This design was run with a modified .lib file in place of the original IHP SG13G2 PDK's. Gate delays, capacitances and power were changed (see the excerpt below), so these are not the results of the original IHP SG13G2. The PDK's .lef, .gds and wire RC files are unchanged.

===== src/rtl/rcv_ctrl_fsm.sv =====
// USB RX receive control: SYNC validation, payload byte writes, EOP/error tracking.
// Optional first-payload-byte PID check is enabled by defining RCV_PID_CHECK_EN.
module rcv_ctrl_fsm #(
  parameter logic [7:0]  SYNC_BYTE = 8'h80,
  parameter int unsigned MAX_BYTES = 64
) (
  input  logic       clk,
  input  logic       rst,
  input  logic       d_edge,
  input  logic       eop,
  input  logic       shift_enable,
  input  logic       byte_received,
  input  logic [7:0] rcv_data,
  output logic       rcving,
  output logic       w_enable,
  output logic [7:0] w_data,
  output logic       r_error,
  output logic [7:0] byte_cnt
);

  localparam logic [7:0] MaxCnt = 8'(MAX_BYTES);

  typedef enum logic [2:0] {
    StIdle    = 3'd0,
    StSync    = 3'd1,
    StRcvByte = 3'd2,
    StEopWait = 3'd3,
    StErrWait = 3'd4,
    StErrEop  = 3'd5,
    StErrIdle = 3'd6
  } state_e;

  state_e     state_q, state_d;
  logic       rcving_q, rcving_d;
  logic       w_enable_q, w_enable_d;
  logic [7:0] w_data_q, w_data_d;
  logic       r_error_q, r_error_d;
  logic [7:0] byte_cnt_q, byte_cnt_d;
  logic [2:0] bit_cnt_q, bit_cnt_d;
  logic       pid_ok;
  logic       eop_sample;

`ifdef RCV_PID_CHECK_EN
  // Only the first payload byte is a PID; later bytes always pass.
  assign pid_ok = (byte_cnt_q != 8'd0) || (rcv_data[7:4] == ~rcv_data[3:0]);
`else
  assign pid_ok = 1'b1;
`endif

  assign eop_sample = eop & shift_enable;

  always_comb begin
    state_d    = state_q;
    rcving_d   = rcving_q;
    w_enable_d = 1'b0;
    w_data_d   = w_data_q;
    r_error_d  = r_error_q;
    byte_cnt_d = byte_cnt_q;
    bit_cnt_d  = bit_cnt_q;

    if (byte_received) begin
      bit_cnt_d = 3'd0;
    end else if (state_q == StRcvByte && shift_enable) begin
      bit_cnt_d = bit_cnt_q + 3'd1;
    end

    case (state_q)
      StIdle, StErrIdle: begin
        if (d_edge) begin
          state_d    = StSync;
          rcving_d   = 1'b1;
          r_error_d  = 1'b0;
          byte_cnt_d = 8'd0;
          bit_cnt_d  = 3'd0;
        end
      end
      StSync: begin
        if (byte_received) begin
          state_d = (rcv_data == SYNC_BYTE) ? StRcvByte : StErrWait;
        end else if (eop_sample) begin
          state_d = StErrEop;
        end
      end
      StRcvByte: begin
        if (byte_received) begin
          if (byte_cnt_q >= MaxCnt || !pid_ok) begin
            state_d = StErrWait;
          end else begin
            w_enable_d = 1'b1;
            w_data_d   = rcv_data;
            byte_cnt_d = byte_cnt_q + 8'd1;
            // A coincident EOP sample still counts as a clean end of packet.
            if (eop_sample) state_d = StEopWait;
          end
        end else if (eop_sample) begin
          state_d = (bit_cnt_q == 3'd0) ? StEopWait : StErrEop;
        end
      end
      StEopWait: begin
        if (d_edge) begin
          state_d  = StIdle;
          rcving_d = 1'b0;
        end
      end
      StErrWait: begin
        if (eop_sample) state_d = StErrEop;
      end
      StErrEop: begin
        if (d_edge) begin
          state_d   = StErrIdle;
          rcving_d  = 1'b0;
          r_error_d = 1'b1;
        end
      end
      default: begin
        state_d    = StIdle;
        rcving_d   = 1'b0;
        w_enable_d = 1'b0;
        w_data_d   = 8'd0;
        r_error_d  = 1'b0;
        byte_cnt_d = 8'd0;
        bit_cnt_d  = 3'd0;
      end
    endcase
  end

  always_ff @(posedge clk) begin
    if (rst) begin
      state_q    <= StIdle;
      rcving_q   <= 1'b0;
      w_enable_q <= 1'b0;
      w_data_q   <= 8'd0;
      r_error_q  <= 1'b0;
      byte_cnt_q <= 8'd0;
      bit_cnt_q  <= 3'd0;
    end else begin
      state_q    <= state_d;
      rcving_q   <= rcving_d;
      w_enable_q <= w_enable_d;
      w_data_q   <= w_data_d;
      r_error_q  <= r_error_d;
      byte_cnt_q <= byte_cnt_d;
      bit_cnt_q  <= bit_cnt_d;
    end
  end

  assign rcving   = rcving_q;
  assign w_enable = w_enable_q;
  assign w_data   = w_data_q;
  assign r_error  = r_error_q;
  assign byte_cnt = byte_cnt_q;

endmodule


===== config.mk =====
export PLATFORM = ihp-sg13g2
export DESIGN_NAME = rcv_ctrl_fsm
export DESIGN_NICKNAME = d
export VERILOG_FILES = /design/src/rtl/rcv_ctrl_fsm.sv
export SDC_FILE = /design/constraint.sdc
export NUM_CORES = 1
export LEC_CHECK = 0
export ABC_AREA = 1
export BUFFER_PORTS_ARGS = -buffer_cell sg13g2_buf_2
export CAP_MARGIN = 30
export CELL_PAD_IN_SITES_DETAIL_PLACEMENT = 0
export CELL_PAD_IN_SITES_GLOBAL_PLACEMENT = 1
export CORE_MARGIN = 25
export CORE_UTILIZATION = 42
export CTS_CLUSTER_DIAMETER = 40
export DETAILED_ROUTE_END_ITERATION = 10
export LIB_FILES = /design/modified/sg13g2_stdcell_typ_1p20V_25C.lib
export PLACE_DENSITY = 0.86
export SKIP_CTS_REPAIR_TIMING = 1
export SYNTH_ARGS = -nofsm -noshare
export SYNTH_HDL_FRONTEND = slang
export SYNTH_SLANG_ARGS = --single-unit

===== constraint.sdc =====
create_clock -name clk -period 1.35 [get_ports clk]
set_clock_uncertainty 0.15 [all_clocks]
set_input_delay 0.0675 -clock clk [delete_from_list [all_inputs] [get_ports clk]]
set_output_delay 0.0675 -clock clk [all_outputs]
set_load 0.02 [all_outputs]

===== ihp-sg13g2_excerpts/config.mk =====
# Excerpt of ihp-sg13g2/config.mk
# A value set with ?= is a default, which the design's own settings replace.
export DONT_USE_CELLS += \
sg13g2_lgcp_1 \
sg13g2_sighold \
sg13g2_slgcp_1 \
sg13g2_dfrbp_2
export IO_PLACER_V ?= Metal2
export IO_PLACER_H ?= Metal3
export CORE_MARGIN ?= 17.5
export PLACE_DENSITY ?= 0.65
export MIN_ROUTING_LAYER    ?= Metal2
export MAX_ROUTING_LAYER    ?= Metal5

===== ihp-sg13g2_excerpts/tech.lef =====
# Excerpt of ihp-sg13g2/lef/sg13g2_tech.lef
LAYER Metal1
  TYPE ROUTING ;
  DIRECTION HORIZONTAL ;
  PITCH 0.42 ;
  WIDTH 0.16 ;
END Metal1
LAYER Metal2
  TYPE ROUTING ;
  DIRECTION VERTICAL ;
  PITCH 0.48 ;
  WIDTH 0.20 ;
END Metal2
LAYER Metal3
  TYPE ROUTING ;
  DIRECTION HORIZONTAL ;
  PITCH 0.42 ;
  WIDTH 0.20 ;
END Metal3
LAYER Metal4
  TYPE ROUTING ;
  DIRECTION VERTICAL ;
  PITCH 0.48 ;
  WIDTH 0.20 ;
END Metal4
LAYER Metal5
  TYPE ROUTING ;
  DIRECTION HORIZONTAL ;
  PITCH 0.42 ;
  WIDTH 0.20 ;
END Metal5
# Excerpt of ihp-sg13g2/lef/sg13g2_stdcell.lef
SITE CoreSite
  CLASS CORE ;
  SIZE 0.48 BY 3.78 ;
END CoreSite

===== ihp-sg13g2_excerpts/setRC.tcl =====
# Excerpt of ihp-sg13g2/setRC.tcl
# Resistance in kohm and capacitance in pF, per um of wire. Final timing uses extracted values instead.
set_layer_rc -layer Metal2 -resistance 2.53519E-03 -capacitance 1.69121E-04
set_layer_rc -layer Metal3 -resistance 1.54329E-03 -capacitance 1.82832E-04
set_layer_rc -layer Metal4 -resistance 6.31424E-04 -capacitance 1.66454E-04
set_layer_rc -layer Metal5 -resistance 6.84051E-04 -capacitance 8.57431E-05
set_wire_rc -signal -resistance 2.07259E-03 -capacitance 1.73072E-04
set_wire_rc -clock -resistance 2.48603E-03 -capacitance 1.44812E-04

===== ihp-sg13g2_excerpts/modified/cells.lib =====
/* modified .lib (not the original values) */
/* Excerpt of the modified library that the flow read. It holds, for a selection of cell families,
   the type with the most total area after synthesis of the first run. Some cells of the worst setup
   path after layout of the first run are included. Delay tables are given for some arcs of that
   path, cut to the rows and columns near its slews and loads. Where several tables fit an arc's
   edges, the slowest sets its delay; tables that set no delay on this path are left out. The other
   tables are samples, cut to their first index points. Everything else is left out. */
/* /design/modified/sg13g2_stdcell_typ_1p20V_25C.lib (modified) */
library (sg13g2_stdcell_typ_1p20V_25C) {
  delay_model : table_lookup;
  capacitive_load_unit (1,pf);
  leakage_power_unit : "1pW";
  time_unit : "1ns";
  voltage_unit : "1V";
  nom_voltage : 1.2;
  power_lut_template (POWER_7x7ds1) {
    variable_1 : input_transition_time;
    variable_2 : total_output_net_capacitance;
  }
  lu_table_template (TIMING_DELAY_7x7ds1) {
    variable_1 : input_net_transition;
    variable_2 : total_output_net_capacitance;
  }
  power_lut_template (passive_POWER_7x1ds1) {
    variable_1 : input_transition_time;
  }
  cell (sg13g2_a21oi_1) {
    area : 9.072;
    cell_leakage_power : 111.043;
    pin (Y) {
      direction : "output";
      function : "!((A1*A2)+B1)";
      timing () {
        related_pin : "B1";
        timing_sense : negative_unate;
        timing_type : combinational;
        when : "(A1 * !A2)";
        cell_rise (TIMING_DELAY_7x7ds1) {
          index_1 ("0.0186, 0.0966, 0.174");
          index_2 ("0.001, 0.0234, 0.039");
          values ( \
            "0.0340739, 0.136969, 0.206714", \
            "0.0550351, 0.164102, 0.234038", \
            "0.0678084, 0.189977, 0.260642" \
          );
        }
      }
      internal_power () {
        related_pin : "B1";
        rise_power (POWER_7x7ds1) {
          index_1 ("0.0186, 0.0966, 0.174");
          index_2 ("0.001, 0.0234");
          values ( \
            "0.00381427, 0.0045753", \
            "0.00371317, 0.00415202", \
            "0.00397509, 0.00402182" \
          );
        }
      }
    }
    pin (A1) {
      direction : "input";
      capacitance : 0.00424963;
    }
    pin (A2) {
      direction : "input";
      capacitance : 0.00429978;
    }
    pin (B1) {
      direction : "input";
      capacitance : 0.00405839;
    }
  }
  cell (sg13g2_buf_2) {
    area : 9.072;
    pin (X) {
      direction : "output";
      function : "A";
      timing () {
        related_pin : "A";
        timing_sense : positive_unate;
        timing_type : combinational;
        cell_fall (TIMING_DELAY_7x7ds1) {
          index_1 ("0.0186, 0.0966");
          index_2 ("0.001, 0.0468, 0.078");
          values ( \
            "0.052501, 0.105408, 0.135627", \
            "0.0837027, 0.137728, 0.16802" \
          );
        }
      }
    }
    pin (A) {
      direction : "input";
      capacitance : 0.00358839;
    }
  }
  cell (sg13g2_buf_8) {
    area : 23.5872;
    cell_leakage_power : 789.667;
    pin (X) {
      direction : "output";
      function : "A";
    }
    pin (A) {
      direction : "input";
      capacitance : 0.0117351;
    }
  }
  cell (sg13g2_dfrbpq_1) {
    area : 48.9888;
    cell_leakage_power : 311.415;
    pin (Q) {
      direction : "output";
      function : "IQ";
      timing () {
        related_pin : "CLK";
        timing_sense : non_unate;
        timing_type : rising_edge;
        cell_fall (TIMING_DELAY_7x7ds1) {
          index_1 ("0.0186, 0.0966, 0.174");
          index_2 ("0.039, 0.0648");
          values ( \
            "0.258355, 0.318911", \
            "0.298499, 0.359023", \
            "0.325228, 0.385733" \
          );
        }
      }
    }
    pin (CLK) {
      direction : "input";
      capacitance : 0.00390525;
      internal_power () {
        rise_power (passive_POWER_7x1ds1) {
          index_1 ("0.0186, 0.0966");
          values ( \
            "0.0124829, 0.0120464" \
          );
        }
      }
    }
    pin (D) {
      direction : "input";
      capacitance : 0.00200166;
    }
    pin (RESET_B) {
      direction : "input";
      capacitance : 0.00717219;
    }
    ff (IQ,IQN) {
      clear : "RESET_B'";
      clocked_on : "CLK";
      next_state : "D";
    }
  }
  cell (sg13g2_inv_1) {
    area : 5.4432;
    cell_leakage_power : 52.9227;
    pin (Y) {
      direction : "output";
      function : "!(A)";
    }
    pin (A) {
      direction : "input";
      capacitance : 0.00346961;
    }
  }
  cell (sg13g2_inv_8) {
    area : 18.144;
    pin (Y) {
      direction : "output";
      function : "!(A)";
      timing () {
        related_pin : "A";
        timing_sense : negative_unate;
        timing_type : combinational;
        cell_rise (TIMING_DELAY_7x7ds1) {
          index_1 ("0.174, 0.3294, 0.6408");
          index_2 ("0.001, 0.1872");
          values ( \
            "0.0285506, 0.125317", \
            "0.0344209, 0.165681", \
            "0.040806, 0.224195" \
          );
        }
      }
    }
    pin (A) {
      direction : "input";
      capacitance : 0.0271653;
    }
  }
  cell (sg13g2_nand2_1) {
    area : 7.2576;
    cell_leakage_power : 49.5598;
    pin (Y) {
      direction : "output";
      function : "!(A*B)";
      internal_power () {
        related_pin : "B";
        rise_power (POWER_7x7ds1) {
          index_1 ("0.0186, 0.0966, 0.174");
          index_2 ("0.001, 0.0234");
          values ( \
            "0.00345267, 0.00371381", \
            "0.00318265, 0.00347287", \
            "0.00338857, 0.00336371" \
          );
        }
      }
    }
    pin (A) {
      direction : "input";
      capacitance : 0.0043289;
    }
    pin (B) {
      direction : "input";
      capacitance : 0.00446718;
    }
  }
  cell (sg13g2_nand2b_1) {
    area : 9.072;
    pin (Y) {
      direction : "output";
      function : "!(!A_N*B)";
      timing () {
        related_pin : "B";
        timing_sense : negative_unate;
        timing_type : combinational;
        cell_rise (TIMING_DELAY_7x7ds1) {
          index_1 ("0.0186, 0.0966, 0.174");
          index_2 ("0.001, 0.0234");
          values ( \
            "0.0196175, 0.0678654", \
            "0.0392544, 0.100371", \
            "0.0496299, 0.126359" \
          );
        }
      }
    }
    pin (A_N) {
      direction : "input";
      capacitance : 0.00336327;
    }
    pin (B) {
      direction : "input";
      capacitance : 0.00453806;
    }
  }
  cell (sg13g2_nor2_1) {
    area : 7.2576;
    cell_leakage_power : 72.9727;
    pin (Y) {
      direction : "output";
      function : "!(A+B)";
    }
    pin (A) {
      direction : "input";
      capacitance : 0.00392248;
    }
    pin (B) {
      direction : "input";
      capacitance : 0.00376559;
    }
  }
  cell (sg13g2_nor2_2) {
    area : 10.8864;
    pin (Y) {
      direction : "output";
      function : "!(A+B)";
      timing () {
        related_pin : "B";
        timing_sense : negative_unate;
        timing_type : combinational;
        cell_fall (TIMING_DELAY_7x7ds1) {
          index_1 ("0.0186, 0.0966");
          index_2 ("0.001, 0.0234");
          values ( \
            "0.015213, 0.03666", \
            "0.0297476, 0.0670283" \
          );
        }
      }
    }
    pin (A) {
      direction : "input";
      capacitance : 0.00748628;
    }
    pin (B) {
      direction : "input";
      capacitance : 0.00722957;
    }
  }
  cell (sg13g2_o21ai_1) {
    area : 9.072;
    cell_leakage_power : 89.9144;
    pin (Y) {
      direction : "output";
      function : "!((A1+A2)*B1)";
      timing () {
        related_pin : "A1";
        timing_sense : negative_unate;
        timing_type : combinational;
        cell_rise (TIMING_DELAY_7x7ds1) {
          index_1 ("0.0186, 0.0966, 0.174");
          index_2 ("0.001, 0.0234, 0.039");
          values ( \
            "0.0588205, 0.196792, 0.291266", \
            "0.0839065, 0.225308, 0.320031", \
            "0.100218, 0.249713, 0.344783" \
          );
        }
      }
    }
    pin (A1) {
      direction : "input";
      capacitance : 0.00448416;
    }
    pin (A2) {
      direction : "input";
      capacitance : 0.004443;
    }
    pin (B1) {
      direction : "input";
      capacitance : 0.00426881;
    }
  }
  cell (sg13g2_tiehi) {
    area : 7.2576;
    cell_leakage_power : 64.4534;
    pin (L_HI) {
      direction : "output";
      function : "1";
    }
  }
  cell (sg13g2_xnor2_1) {
    area : 14.5152;
    cell_leakage_power : 231.773;
    pin (Y) {
      direction : "output";
      function : "!(A^B)";
      timing () {
        related_pin : "A";
        timing_sense : non_unate;
        timing_type : combinational;
        cell_rise (TIMING_DELAY_7x7ds1) {
          index_1 ("0.0186, 0.0966");
          index_2 ("0.001, 0.0234");
          values ( \
            "0.0505884, 0.173366", \
            "0.0762022, 0.203282" \
          );
        }
      }
    }
    pin (A) {
      direction : "input";
      capacitance : 0.00607153;
    }
    pin (B) {
      direction : "input";
      capacitance : 0.00549537;
    }
  }
}

The following results are with the modified .lib, not the original.
; Word-level counts from Yosys, hierarchy flattened
; Index checks and enable logic that the tools add are counted.
[word_totals]
reg_bits = 25
out_inout_bits = 19
[op_classes]
n_addsub = 2
magnitude_cmp = 1
muxes = 28
reduce_logical = 16
n_bitwise = 7
eq_ne = 15
[ops]
columns = operator, n
row1 = $mux W3, 14
row2 = $mux W8, 5
row3 = $pmux W8 S3, 1
row4 = $pmux W3 S6, 1
row5 = $pmux W8 S2, 1
row6 = $ne A2 B2 Y1 const B, 5
row7 = $eq A3 B3 Y1 const B, 3
row8 = $reduce_and A3 Y1, 3
row9 = $add A8 B1 Y8 const B, 1
row10 = $eq A8 B8 Y1 const B, 1
row11 = $ge A8 B7 Y1 const B, 1
row12 = $reduce_or A4 Y1, 2
row13 = $eq A3 B2 Y1 const B, 2
row14 = $logic_not A3 Y1, 2
row15 = $not A1 Y1, 6
row16 = $pmux W1 S3, 2
row17 = $pmux W3 S2, 1
row18 = $reduce_or A3 Y1, 2
row19 = $reduce_or A6 Y1, 1
row20 = $reduce_and A5 Y1, 1
row21 = $reduce_or A5 Y1, 1
row22 = $reduce_and A4 Y1, 1
row23 = $reduce_or A2 Y1, 2
row24 = $add A3 B1 Y3 const B, 1
row25 = 7 further kinds, 9

; Longest topological paths before layout
; Gate-level depths: netlist of the first run.
[logic_depth]
ltp_word = 6
ltp_mapped = 9

; Least setup slack after synthesis of the first run
; OpenSTA, ideal clock, no wires.
[synth_timing]
kind = reg2reg
startpoint = register state_q[1]
endpoint = register byte_cnt_q[2] (netlist: byte_cnt[2])
synth_period_minus_slack_ps = 1068
slack_ps = 282
path_stages_with_launch = 8
arrival_ps = 790
n_path_buf = 0
required_ps = 1071
path_cell_list = dfrbpq_1 -> inv_8 -> nand2_2 -> nand2_1 -> nand2b_2 -> nor2_2 -> nand3_1 -> a21oi_1
[synth_via]
elab_chain_len = 4
word_cells_on_any_way = 15
classes_between = 9 x eq/ne / 1 x mux / 1 x bitwise / 4 x reduce/logical
[synth_lines]
columns = element, line
row1 = start: declaration, 33  ; state_e state_q, state_d;
row2 = start signal: assignment, 129  ; state_q <= StIdle;
row3 = start signal: assignment, 137  ; state_q <= state_d;
row4 = "$eq A3 B3 Y1, or another cell as far along", 67  ; case (state_q)
row5 = $reduce_or A2 Y1 or $reduce_or A4 Y1 (tied branches), -
row6 = $ne A2 B2 Y1 (no line) or $not A1 Y1 (tied branches), -
row7 = $reduce_and A4 Y1 (no line), -
row8 = end signal: assignment, 142  ; byte_cnt_q <= byte_cnt_d;
row9 = end: declaration, 38  ; logic [7:0] byte_cnt_q, byte_cnt_d;
; Several ways; a longest one is shown, not always the timed one.
; A chain may end at the register's enable or synchronous reset.

; Worst setup path in the final report of the first run
[layout_timing]
startpoint = register state_q[0]
endpoint = register byte_cnt_q[2] (netlist: byte_cnt[2])
; Same word-level chain as after synthesis.

; Use of the excerpt's cells after synthesis of the first run
[synth_cell_usage]
columns = lib_cell, n, total_area_um2
row1 = dfrbpq_1, 25, 1224.7
row2 = nand2_1, 57, 413.7
row3 = a21oi_1, 20, 181.4
row4 = nor2_1, 23, 166.9
row5 = inv_1, 13, 70.8
row6 = xnor2_1, 4, 58.1
row7 = inv_8, 2, 36.3
row8 = nor2_2, 3, 32.7
row9 = buf_8, 1, 23.6
row10 = nand2b_1, 2, 18.1
row11 = buf_2, 1, 9.1
row12 = o21ai_1, 1, 9.1
row13 = tiehi, 1, 7.3
row14 = other types (8), 39, 368.3
row15 = all cells, 192, 2620.0

; Cell delays on the worst setup path of the routed design of the first run
; Loads are pin plus wire capacitance. Wire resistance can move a delay away from a plain table lookup.
[layout_path_start]
kind = reg2reg
launch_clk_at_ns = 0.1737
[layout_path_arcs]
columns = lib_cell, arc, edges, wire_delay_in_ns, in_slew_ns, load_pF, cell_delay_ns, t_out_ns
row1 = dfrbpq_1, CLK->Q, rise->fall, 0.0000, 0.0509, 0.0600, 0.3240, 0.4977
row2 = inv_8, A->Y, fall->rise, 0.0003, 0.1989, 0.0498, 0.0561, 0.5541
row3 = nand3_1, C->Y, rise->fall, 0.0005, 0.0461, 0.0247, 0.1581, 0.7128
row4 = nor2_2, B->Y, fall->rise, 0.0005, 0.1648, 0.0144, 0.0916, 0.8049
row5 = nor2_2, B->Y, rise->fall, 0.0002, 0.0754, 0.0144, 0.0453, 0.8504
row6 = buf_2, A->X, fall->fall, 0.0003, 0.0309, 0.0443, 0.1071, 0.9577
row7 = nand2b_1, B->Y, fall->rise, 0.0008, 0.0690, 0.0100, 0.0550, 1.0134
row8 = nand2_1, B->Y, rise->fall, 0.0000, 0.0457, 0.0043, 0.0435, 1.0570
row9 = a21oi_1, B1->Y, fall->rise, 0.0000, 0.0529, 0.0041, 0.0579, 1.1149
[layout_path_end]
arrival_ns = 1.1150
required_ns = 1.2436
slack_ns = 0.1287

The following results are with the modified .lib, not the original.
==> results of run 1 <==
[state kept, by name, summed over array words and instances (netlist names)]
| signal | flops |
|---|---|
| w_data | 8 |
| byte_cnt | 8 |
| state_q | 3 |
| bit_cnt_q | 3 |
| w_enable | 1 |
| rcving | 1 |
| r_error | 1 |
[area by class of cell]
| cell class | instances | share of cell area (%) |
|---|---|---|
| Timing Repair Buffer | 49 | 15.4 |
| Multi-Input combinational cell | 146 | 36.1 |
| Sequential cell | 25 | 36.4 |
| Inverter | 17 | 3.82 |
| Tie cell | 25 | 5.37 |
| Clock buffer | 8 | 2.96 |
[metrics by stage]
step | hold slack [ns] | power, mW | setup WS [ns] | cells | cell area, µm²
6_report | 0.00667 | 2.93 | 0.129 | 270 | 3380
5_1_grt | 0.0117 | 3.10 | 0.0286 | 270 | 3380
4_1_cts | -0.108 | 2.93 | 0.0667 | 259 | 3190
3_5_place_dp | 0.0879 | 2.54 | 0.0962 | 251 | 3090
3_3_place_gp | 0.0850 | 2.54 | 0.0957 | 251 | 3090
2_1_floorplan | -0.0263 | 2.30 | 0.282 | 216 | 2790
[cell families (layout without fill, tap and decap cells)]
family / count (synthesis) / after routing
other: 1 / 25
AND/OR/NAND/NOR: 121 / 121
buffers and inverters: 20 / 74
XOR/XNOR: 4 / 4
flip-flops: 25 / 25
AO/OA/AOI/OAI: 21 / 21
[power by group through the flow]
stage	registers (mW)	clock network [mW]	logic (mW)
6_report	1.36	0.393	1.18
5_1_grt	1.37	0.437	1.29
4_1_cts	1.36	0.407	1.17
2_1_floorplan	1.37	0	0.929
3_5_place_dp	1.38	0	1.16
3_3_place_gp	1.37	0	1.17
[metal layers]
metal	wire length (µm)	vias to the layer above	GRT usage, %
Metal5	0	-	0
Metal4	45	0	0
Metal3	2330	6	7.16
Metal2	2830	581	10.4
Metal1	-	764	-
[worst max-delay path, stage by stage (launching register included)]
cell and delay [ns]:
dfrbpq_1 0.32, inv_8 0.06, nand3_1 0.16, nor2_2 0.09
nor2_2 0.05, buf_2 0.11, nand2b_1 0.05, nand2_1 0.04
a21oi_1 0.06
[layout by cell type, fill, tap and decap left out]
cell            n
nand2b_2        1
nand4_1         2
nor2_2          3
dfrbpq_1       23
inv_8           2
nor2_1         23
buf_1           3
a21oi_1        20
dlygate4sd3_1  11
buf_4           5
nand2_1        57
buf_2          38
tiehi          25
inv_1          13
nor3_1          5
dfrbpq_2        2
nor2b_1         7
o21ai_1         1
xnor2_1         4
nand2_2         2
nand3_1        19
nand2b_1        2
inv_4           2
[final timing paths]
check / endpoint / depth (start not counted) / startpoint / slack [ns]
worst max-delay path: byte_cnt[2]$_SDFFE_PP0P_ / 8 / state_q[0]$_SDFFE_PP0P_ / 0.13
worst min-delay path: bit_cnt_q[0]$_SDFF_PP0_ / 4 / shift_enable / 0.007
worst max register to register: byte_cnt[2]$_SDFFE_PP0P_ / 8 / state_q[0]$_SDFFE_PP0P_ / 0.13
worst min register to register: rcving$_SDFFE_PP0P_ / 2 / rcving$_SDFFE_PP0P_ / 0.15
==> out/results.txt, run 1 <==
status: completed
Comb pwr share: 40.1%
Min Clock Period, post-route: 1.22 ns
DR DRC count: 0
antenna fix cells: 0
gpl congestion: 0.497
die span in y: 129 µm
CP Capture Type: flop
Post-synth top cells: nand2_1 (57), dfrbpq_1 (25), nor2_1 (23)
Top Ports: 33
Max rail drop VDD: 11700 µV
CTS tree: built
Core Region: 0.00591 mm²
count leader, synth: nand2_1
total power per unit cell area: 869 mW/mm²
post-route ant nets: 0
Starting Density: 44.3%
mux cell area share after synthesis: 0%
internal power: 1.96 mW
Final Hold Fails: 0
startpoint types: flop
root buffer cell: buf_4
Yosys warnings: 1
max cap viols: 0
largest net degree at the start of global routing: 9
share of cells above drive strength 1: 20.4%
DR vias: 1351
leak pwr: 179 nW
Fmax: 0.819 GHz
Clock power frac: 13.4%
switching share of power: 33.2%
H-tree lvl count: 2
fin crit share: 90.5%
Synth top area share: 46.7%
clk slew on worst S/H paths: 0.05 ns
# port buffers: 32
register area share after synthesis: 46.7%
CTS Buffer Depth: 2
number of global-route vias before repair: 1353
max-fanout violation count: 0
unrepaired setup endpoints after global routing: false
DIE WIDTH: 129 µm
Post-Syn Area: 0.00262 mm²
largest family of logic cells by synthesized area: simple AND/OR/NAND/NOR gates
Filler Cells Inserted: 360
Total Negative Setup Slacks: 0 ns
Reg area: 0.00123 mm²
Flop pwr share: 46.5%
synth unique cells: 21
Main synth FF type: dfrbpq_1
Final Max Tran Viols: 0
CP required: 1.24 ns
worst skew pair latency: 0.17 ns
WL/cell: 19.3 µm
Starting DRT DRC Count: 63
GRT overflow: 0
Least-Margin Pin Slew: 0.273 ns
final setup vio count: 0
WP data arrival: 1.11 ns
CTS buffer count: 5
Simple-Gate Fraction of Synth Area: 37.0%
CP Max Fanout: 8
Core Util, Final: 57.1%
Compound-Gate Fraction of Synth Area: 7.27%
Row Count: 20
drt pass-1 iters: 4
first-pass GRT wire length: 7880 µm
Mean Syn Cell Area: 13.6 µm²
Clock Sinks: 25
nets: 283
Multi-input gate area: 0.00122 mm²
Setup CP Type: reg -> reg
synthesized flop and latch total: 25
die area: 0.0166 mm²
vias per cell: 5.00
Rel. slew slack: 89.1%
detailed-route wire length: 5210 µm
initial antenna violation count: 0
Psw: 975 µW
Tap Cells: 0
layout overhead on the synthesized area: 28.9%
XOR/XNOR share of the synthesized area: 2.22%
Area contributors post-synth: dfrbpq_1 (47%), nand2_1 (16%), a21oi_1 (6.9%)
Detailed Place HPWL: 4140 µm
Hold Crit Class: in -> reg
GRT Total Usage: 4.31%
Syn Inst Count: 192
Synth area leader: dfrbpq_1
No activity file was read; power rests on OpenSTA's default activity.
==> run 2, diff against run 1 <==
CORE_UTILIZATION = 40   (was 42)
PLACE_DENSITY = 0.83   (was 0.86)
REMOVE_ABC_BUFFERS = 1   (was not set)
The following results are with the modified .lib, not the original.
==> out/results.txt, run 2 (synthesis results as in run 1) <==
root buffer cell: buf_4
Most Frequent Cell on Critical Path: nand2_1
layout overhead on the synthesized area: 29.4%
die area: 0.0171 mm² (+3.0%)
total power: 2.95 mW (+0.50%)
Largest stage delay, worst path: 0.33 ns (about the same)
DR DRC count: 0 (unchanged)
final non-filler cell total: 272 (+0.74%)
Max rail drop VDD: 16700 µV (+43%)
share of cells above drive strength 1: 20.2% (-0.15 points)
GRT Total Usage: 4.26% (-0.046 points)
DR vias: 1352 (+0.074%)
Fmax: 0.818 GHz (-0.11%)
H-tree lvl count: 2 (unchanged)
Top Ports: 33 (unchanged)
Worst Slack Setup Final: 0.127 ns (-0.00140 ns)
Total Negative Setup Slacks: 0 ns (unchanged)
max cap viols: 0 (unchanged)
drt pass-1 iters: 4 (unchanged)
CTS tree: built
Core Util, Final: 53.3% (-3.8 points)
unrepaired setup endpoints after global routing: false
WP data arrival: 1.12 ns (about the same)
Starting DRT DRC Count: 64 (+1.6%)
Final Hold Fails: 0 (unchanged)
Detailed Place HPWL: 4280 µm (+3.2%)
antenna fix cells: 0 (unchanged)
Rel. slew slack: 90.9% (+1.8 points)
detailed-route wire length: 5430 µm (+4.3%)
Hold Crit Class: in -> reg
nets: 285 (+0.71%)
CP Capture Type: flop
DIE WIDTH: 131 µm (+1.5%)
Least-Margin Pin Slew: 0.229 ns (-0.0441 ns)
first-pass GRT wire length: 8270 µm (+4.8%)
CP bufs+invs: 3 (+1)
final setup vio count: 0 (unchanged)
GRT overflow: 0 (unchanged)
Multi-input gate area: 0.00122 mm² (unchanged)
CTS Buffer Depth: 2 (unchanged)
post-route ant nets: 0 (unchanged)
Clock Sinks: 25 (unchanged)
CP delay by family, top: flip-flops
fin crit share: 90.6% (+0.10 points)
gpl congestion: 0.479 (-3.6%)
initial antenna violation count: 0 (unchanged)
largest net degree at the start of global routing: 9 (unchanged)
number of global-route vias before repair: 1370 (+1.3%)
max-fanout violation count: 0 (unchanged)
worst skew pair latency: 0.18 ns (about the same)
status: completed
Min Clock Period, post-route: 1.22 ns (+0.00140 ns)
WL/cell: 20.0 µm (+3.5%)
clk slew on worst S/H paths: 0.05 ns (about the same)
# port buffers: 32 (unchanged)
die span in y: 131 µm (+1.5%)
placed insts: 253 (+0.80%)
CP required: 1.24 ns (about the same)
Starting Density: 41.2% (-3.1 points)
Setup CP Type: reg -> reg
pre-CTS worst setup slack: 0.0954 ns (-0.000831 ns)
Core Region: 0.00636 mm² (+7.6%)
most frequent cells in the layout: nand2_1 (57), buf_2 (38), tiehi (25)
Tap Cells: 0 (unchanged)
CTS buffer count: 5 (unchanged)
slowest CP cell: dfrbpq_1
startpoint types: flop
Row Count: 21 (+5.0%)
CP Max Fanout: 8 (unchanged)
total power per unit cell area: 870 mW/mm² (about the same)
Reg area: 0.00123 mm² (unchanged)
placed inst area: 0.00311 mm² (+0.47%)
Final Cell Area: 0.00339 mm² (+0.43%)
Final Max Tran Viols: 0 (unchanged)
vias per cell: 4.97 (-0.66%)
leak pwr: 205 nW (+15%)
Filler Cells Inserted: 401 (+11%)
Hold WS: 0.00276 ns (-0.00391 ns)
Cell Chain, Critical Path: buf_1 -> nand2_2 -> nand2_1 -> nand2b_2 -> nor2_2 -> buf_2 -> inv_4 -> nand2_1 -> a21oi_1
most common cell after layout, fill and taps aside: nand2_1
run 2: path summary, 6_finish.rpt:
check / slack (ns) / start / depth (start not counted) / endpoint
setup reg to reg: 0.13 / state_q[0]$_SDFFE_PP0P_ / 9 / w_data[1]$_SDFFE_PP0P_
hold reg to reg: 0.15 / rcving$_SDFFE_PP0P_ / 2 / rcving$_SDFFE_PP0P_
hold / removal: 0.003 / shift_enable / 4 / bit_cnt_q[0]$_SDFF_PP0_
setup / recovery: 0.13 / state_q[0]$_SDFFE_PP0P_ / 9 / w_data[1]$_SDFFE_PP0P_
run 2: area by class of cell:
class,instances,share of cell area (%)
clock buffers,8,2.94
inverters,17,3.80
multi-input cells,146,36.0
flip-flops and latches,25,36.2
tie cells,25,5.35
repair buffers,51,15.7
run 2: where the power goes:
| part | switching (mW) | internal (mW) |
|---|---|---|
| Combinational | 0.684 | 0.508 |
| Clock | 0.213 | 0.184 |
| Sequential | 0.0861 | 1.27 |
run 2: layer usage:
metal / routed length [µm] / part of all wire, % / global-route usage, % / vias up
Metal5: 0 / 0 / 0 / -
Metal4: 89 / 1.6 / 0 / 0
Metal3: 2290 / 42 / 6.45 / 16
Metal2: 3060 / 56 / 11.1 / 568
Metal1: - / - / - / 768
run 2: tightest hold or removal path, cell delays in order:
cell and delay, ns:
buf_2 0.06, nor2b_1 0.07, xnor2_1 0.08, nor2_1 0.03
==> run 3, diff against run 2 <==
--- a/config.mk
+++ b/config.mk
@@ -16,2 +16,3 @@
 export DETAILED_ROUTE_END_ITERATION = 10
+export HOLD_SLACK_MARGIN = 0.15
 export LIB_FILES = /design/modified/sg13g2_stdcell_typ_1p20V_25C.lib
--- a/constraint.sdc
+++ b/constraint.sdc
@@ -4,2 +4,2 @@
 set_output_delay 0.0675 -clock clk [all_outputs]
-set_load 0.02 [all_outputs]
+set_load 0.1 [all_outputs]
The following results are with the modified .lib, not the original.
==> out/results.txt, run 3 (synthesis results as in run 1) <==
root buffer cell: buf_4
Filler Cells Inserted: 400 (-0.25%)
worst skew pair latency: 0.18 ns (about the same)
Detailed Place HPWL: 4280 µm (unchanged)
Least-Margin Pin Slew: 0.229 ns (unchanged)
Setup CP Type: reg -> reg
Clock Sinks: 25 (unchanged)
Core Region: 0.00636 mm² (unchanged)
number of global-route vias before repair: 1370 (unchanged)
Multi-input gate area: 0.00122 mm² (unchanged)
Flop pwr share: 44.1% (-2.0 points)
drt pass-1 iters: 4 (unchanged)
GRT Total Usage: 4.26% (unchanged)
WL/cell: 19.8 µm (-0.78%)
CTS Buffer Depth: 2 (unchanged)
total power per unit cell area: 901 mW/mm² (+3.6%)
Max rail drop VDD: 16700 µV (about the same)
clk slew on worst S/H paths: 0.05 ns (about the same)
Rel. slew slack: 90.9% (unchanged)
DR vias: 1351 (-0.074%)
CP Capture Type: flop
initial antenna violation count: 0 (unchanged)
internal power: 1.97 mW (+0.23%)
WP data arrival: 1.12 ns (about the same)
die span in y: 131 µm (unchanged)
Hold Crit Class: reg -> reg
largest net degree at the start of global routing: 9 (unchanged)
Comb pwr share: 43.1% (+2.7 points)
# port buffers: 32 (unchanged)
Starting Density: 41.2% (unchanged)
nets: 287 (+0.70%)
Psw: 1.12 mW (+13%)
Final Hold Fails: 0 (unchanged)
share of cells above drive strength 1: 20.1% (-0.15 points)
DIE WIDTH: 131 µm (unchanged)
layout overhead on the synthesized area: 30.7%
CTS tree: built
startpoint types: flop
max cap viols: 0 (unchanged)
detailed-route wire length: 5430 µm (about the same)
Final Cell Area: 0.00342 mm² (+0.96%)
Reg area: 0.00123 mm² (unchanged)
Top Ports: 33 (unchanged)
Final Max Tran Viols: 0 (unchanged)
DR DRC count: 0 (unchanged)
H-tree lvl count: 2 (unchanged)
antenna fix cells: 0 (unchanged)
placed inst area: 0.00311 mm² (unchanged)
final setup vio count: 0 (unchanged)
gpl congestion: 0.479 (unchanged)
Tap Cells: 0 (unchanged)
leak pwr: 203 nW (-0.84%)
die area: 0.0171 mm² (unchanged)
max-fanout violation count: 0 (unchanged)
Total Negative Setup Slacks: 0 ns (unchanged)
post-route ant nets: 0 (unchanged)
most frequent cells in the layout: nand2_1 (57), buf_2 (38), tiehi (25)
Row Count: 21 (unchanged)
CTS buffer count: 5 (unchanged)
Starting DRT DRC Count: 52 (-19%)
first-pass GRT wire length: 8270 µm (unchanged)
Min Clock Period, post-route: 1.22 ns (-0.000564 ns)
CP required: 1.24 ns (about the same)
unrepaired setup endpoints after global routing: false
status: completed
switching share of power: 36.1% (+2.8 points)
most common cell after layout, fill and taps aside: nand2_1
Fmax: 0.818 GHz (about the same)
Clock power frac: 12.8% (-0.7 points)
vias per cell: 4.93 (-0.80%)
CP Max Fanout: 8 (unchanged)
GRT overflow: 0 (unchanged)
fin crit share: 90.5% (about the same)
[run 3: cell types whose count changed in the layout (fill, tap and decap cells not counted), sizes merged]
cell and change:
dlygate4sd3 +2
[run 3: worst paths after layout]
| check | startpoint | to | slack (ns) | depth (start not counted) |
|---|---|---|---|---|
| setup / recovery | state_q[0]$_SDFFE_PP0P_ | w_data[1]$_SDFFE_PP0P_ | 0.13 | 9 |
| hold / removal | rcving$_SDFFE_PP0P_ | rcving$_SDFFE_PP0P_ | 0.15 | 2 |
| setup reg to reg | state_q[0]$_SDFFE_PP0P_ | w_data[1]$_SDFFE_PP0P_ | 0.13 | 9 |
| hold reg to reg | rcving$_SDFFE_PP0P_ | rcving$_SDFFE_PP0P_ | 0.15 | 2 |
[run 3: per-layer routing]
layer	global-route usage [%]	routed length (µm)
Metal5	0	0
Metal2	11.1	3060
Metal3	6.45	2280
Metal4	0	89
[run 3: worst max-delay path, stage by stage (launching register included)]
cell and delay [ns]:
dfrbpq_1 0.33, buf_1 0.13, nand2_2 0.05, nand2_1 0.03
nand2b_2 0.07, nor2_2 0.03, buf_2 0.12, inv_4 0.06
nand2_1 0.04, a21oi_1 0.06
[run 3: stage by stage]
step	total power [mW]	hold WS (ns)	cells	utilization (%)	setup slack [ns]
2_1_floorplan	2.40	-0.0311	213	-	-0.0117
3_3_place_gp	2.68	0.0798	253	48.8	0.0897
3_5_place_dp	2.67	0.0822	253	48.8	0.0954
4_1_cts	3.07	-0.119	261	50.4	0.0769
5_1_grt	3.25	0.166	274	53.8	0.0465
6_report	3.09	0.148	274	53.8	0.128
[run 3: power groups by stage]
stage | registers, mW | clock network (mW) | logic (mW)
6_report | 1.36 | 0.396 | 1.33
5_1_grt | 1.37 | 0.444 | 1.44
4_1_cts | 1.35 | 0.414 | 1.31
3_5_place_dp | 1.37 | 0 | 1.30
3_3_place_gp | 1.37 | 0 | 1.31
2_1_floorplan | 1.53 | 0 | 0.872
[run 3: final cells by class]
cell class	instances	share of cell area, %
clock buffers	8	2.91
inverters	17	3.76
flip-flops and latches	25	35.9
tie cells	25	5.30
multi-input cells	146	35.6
repair buffers	53	16.5
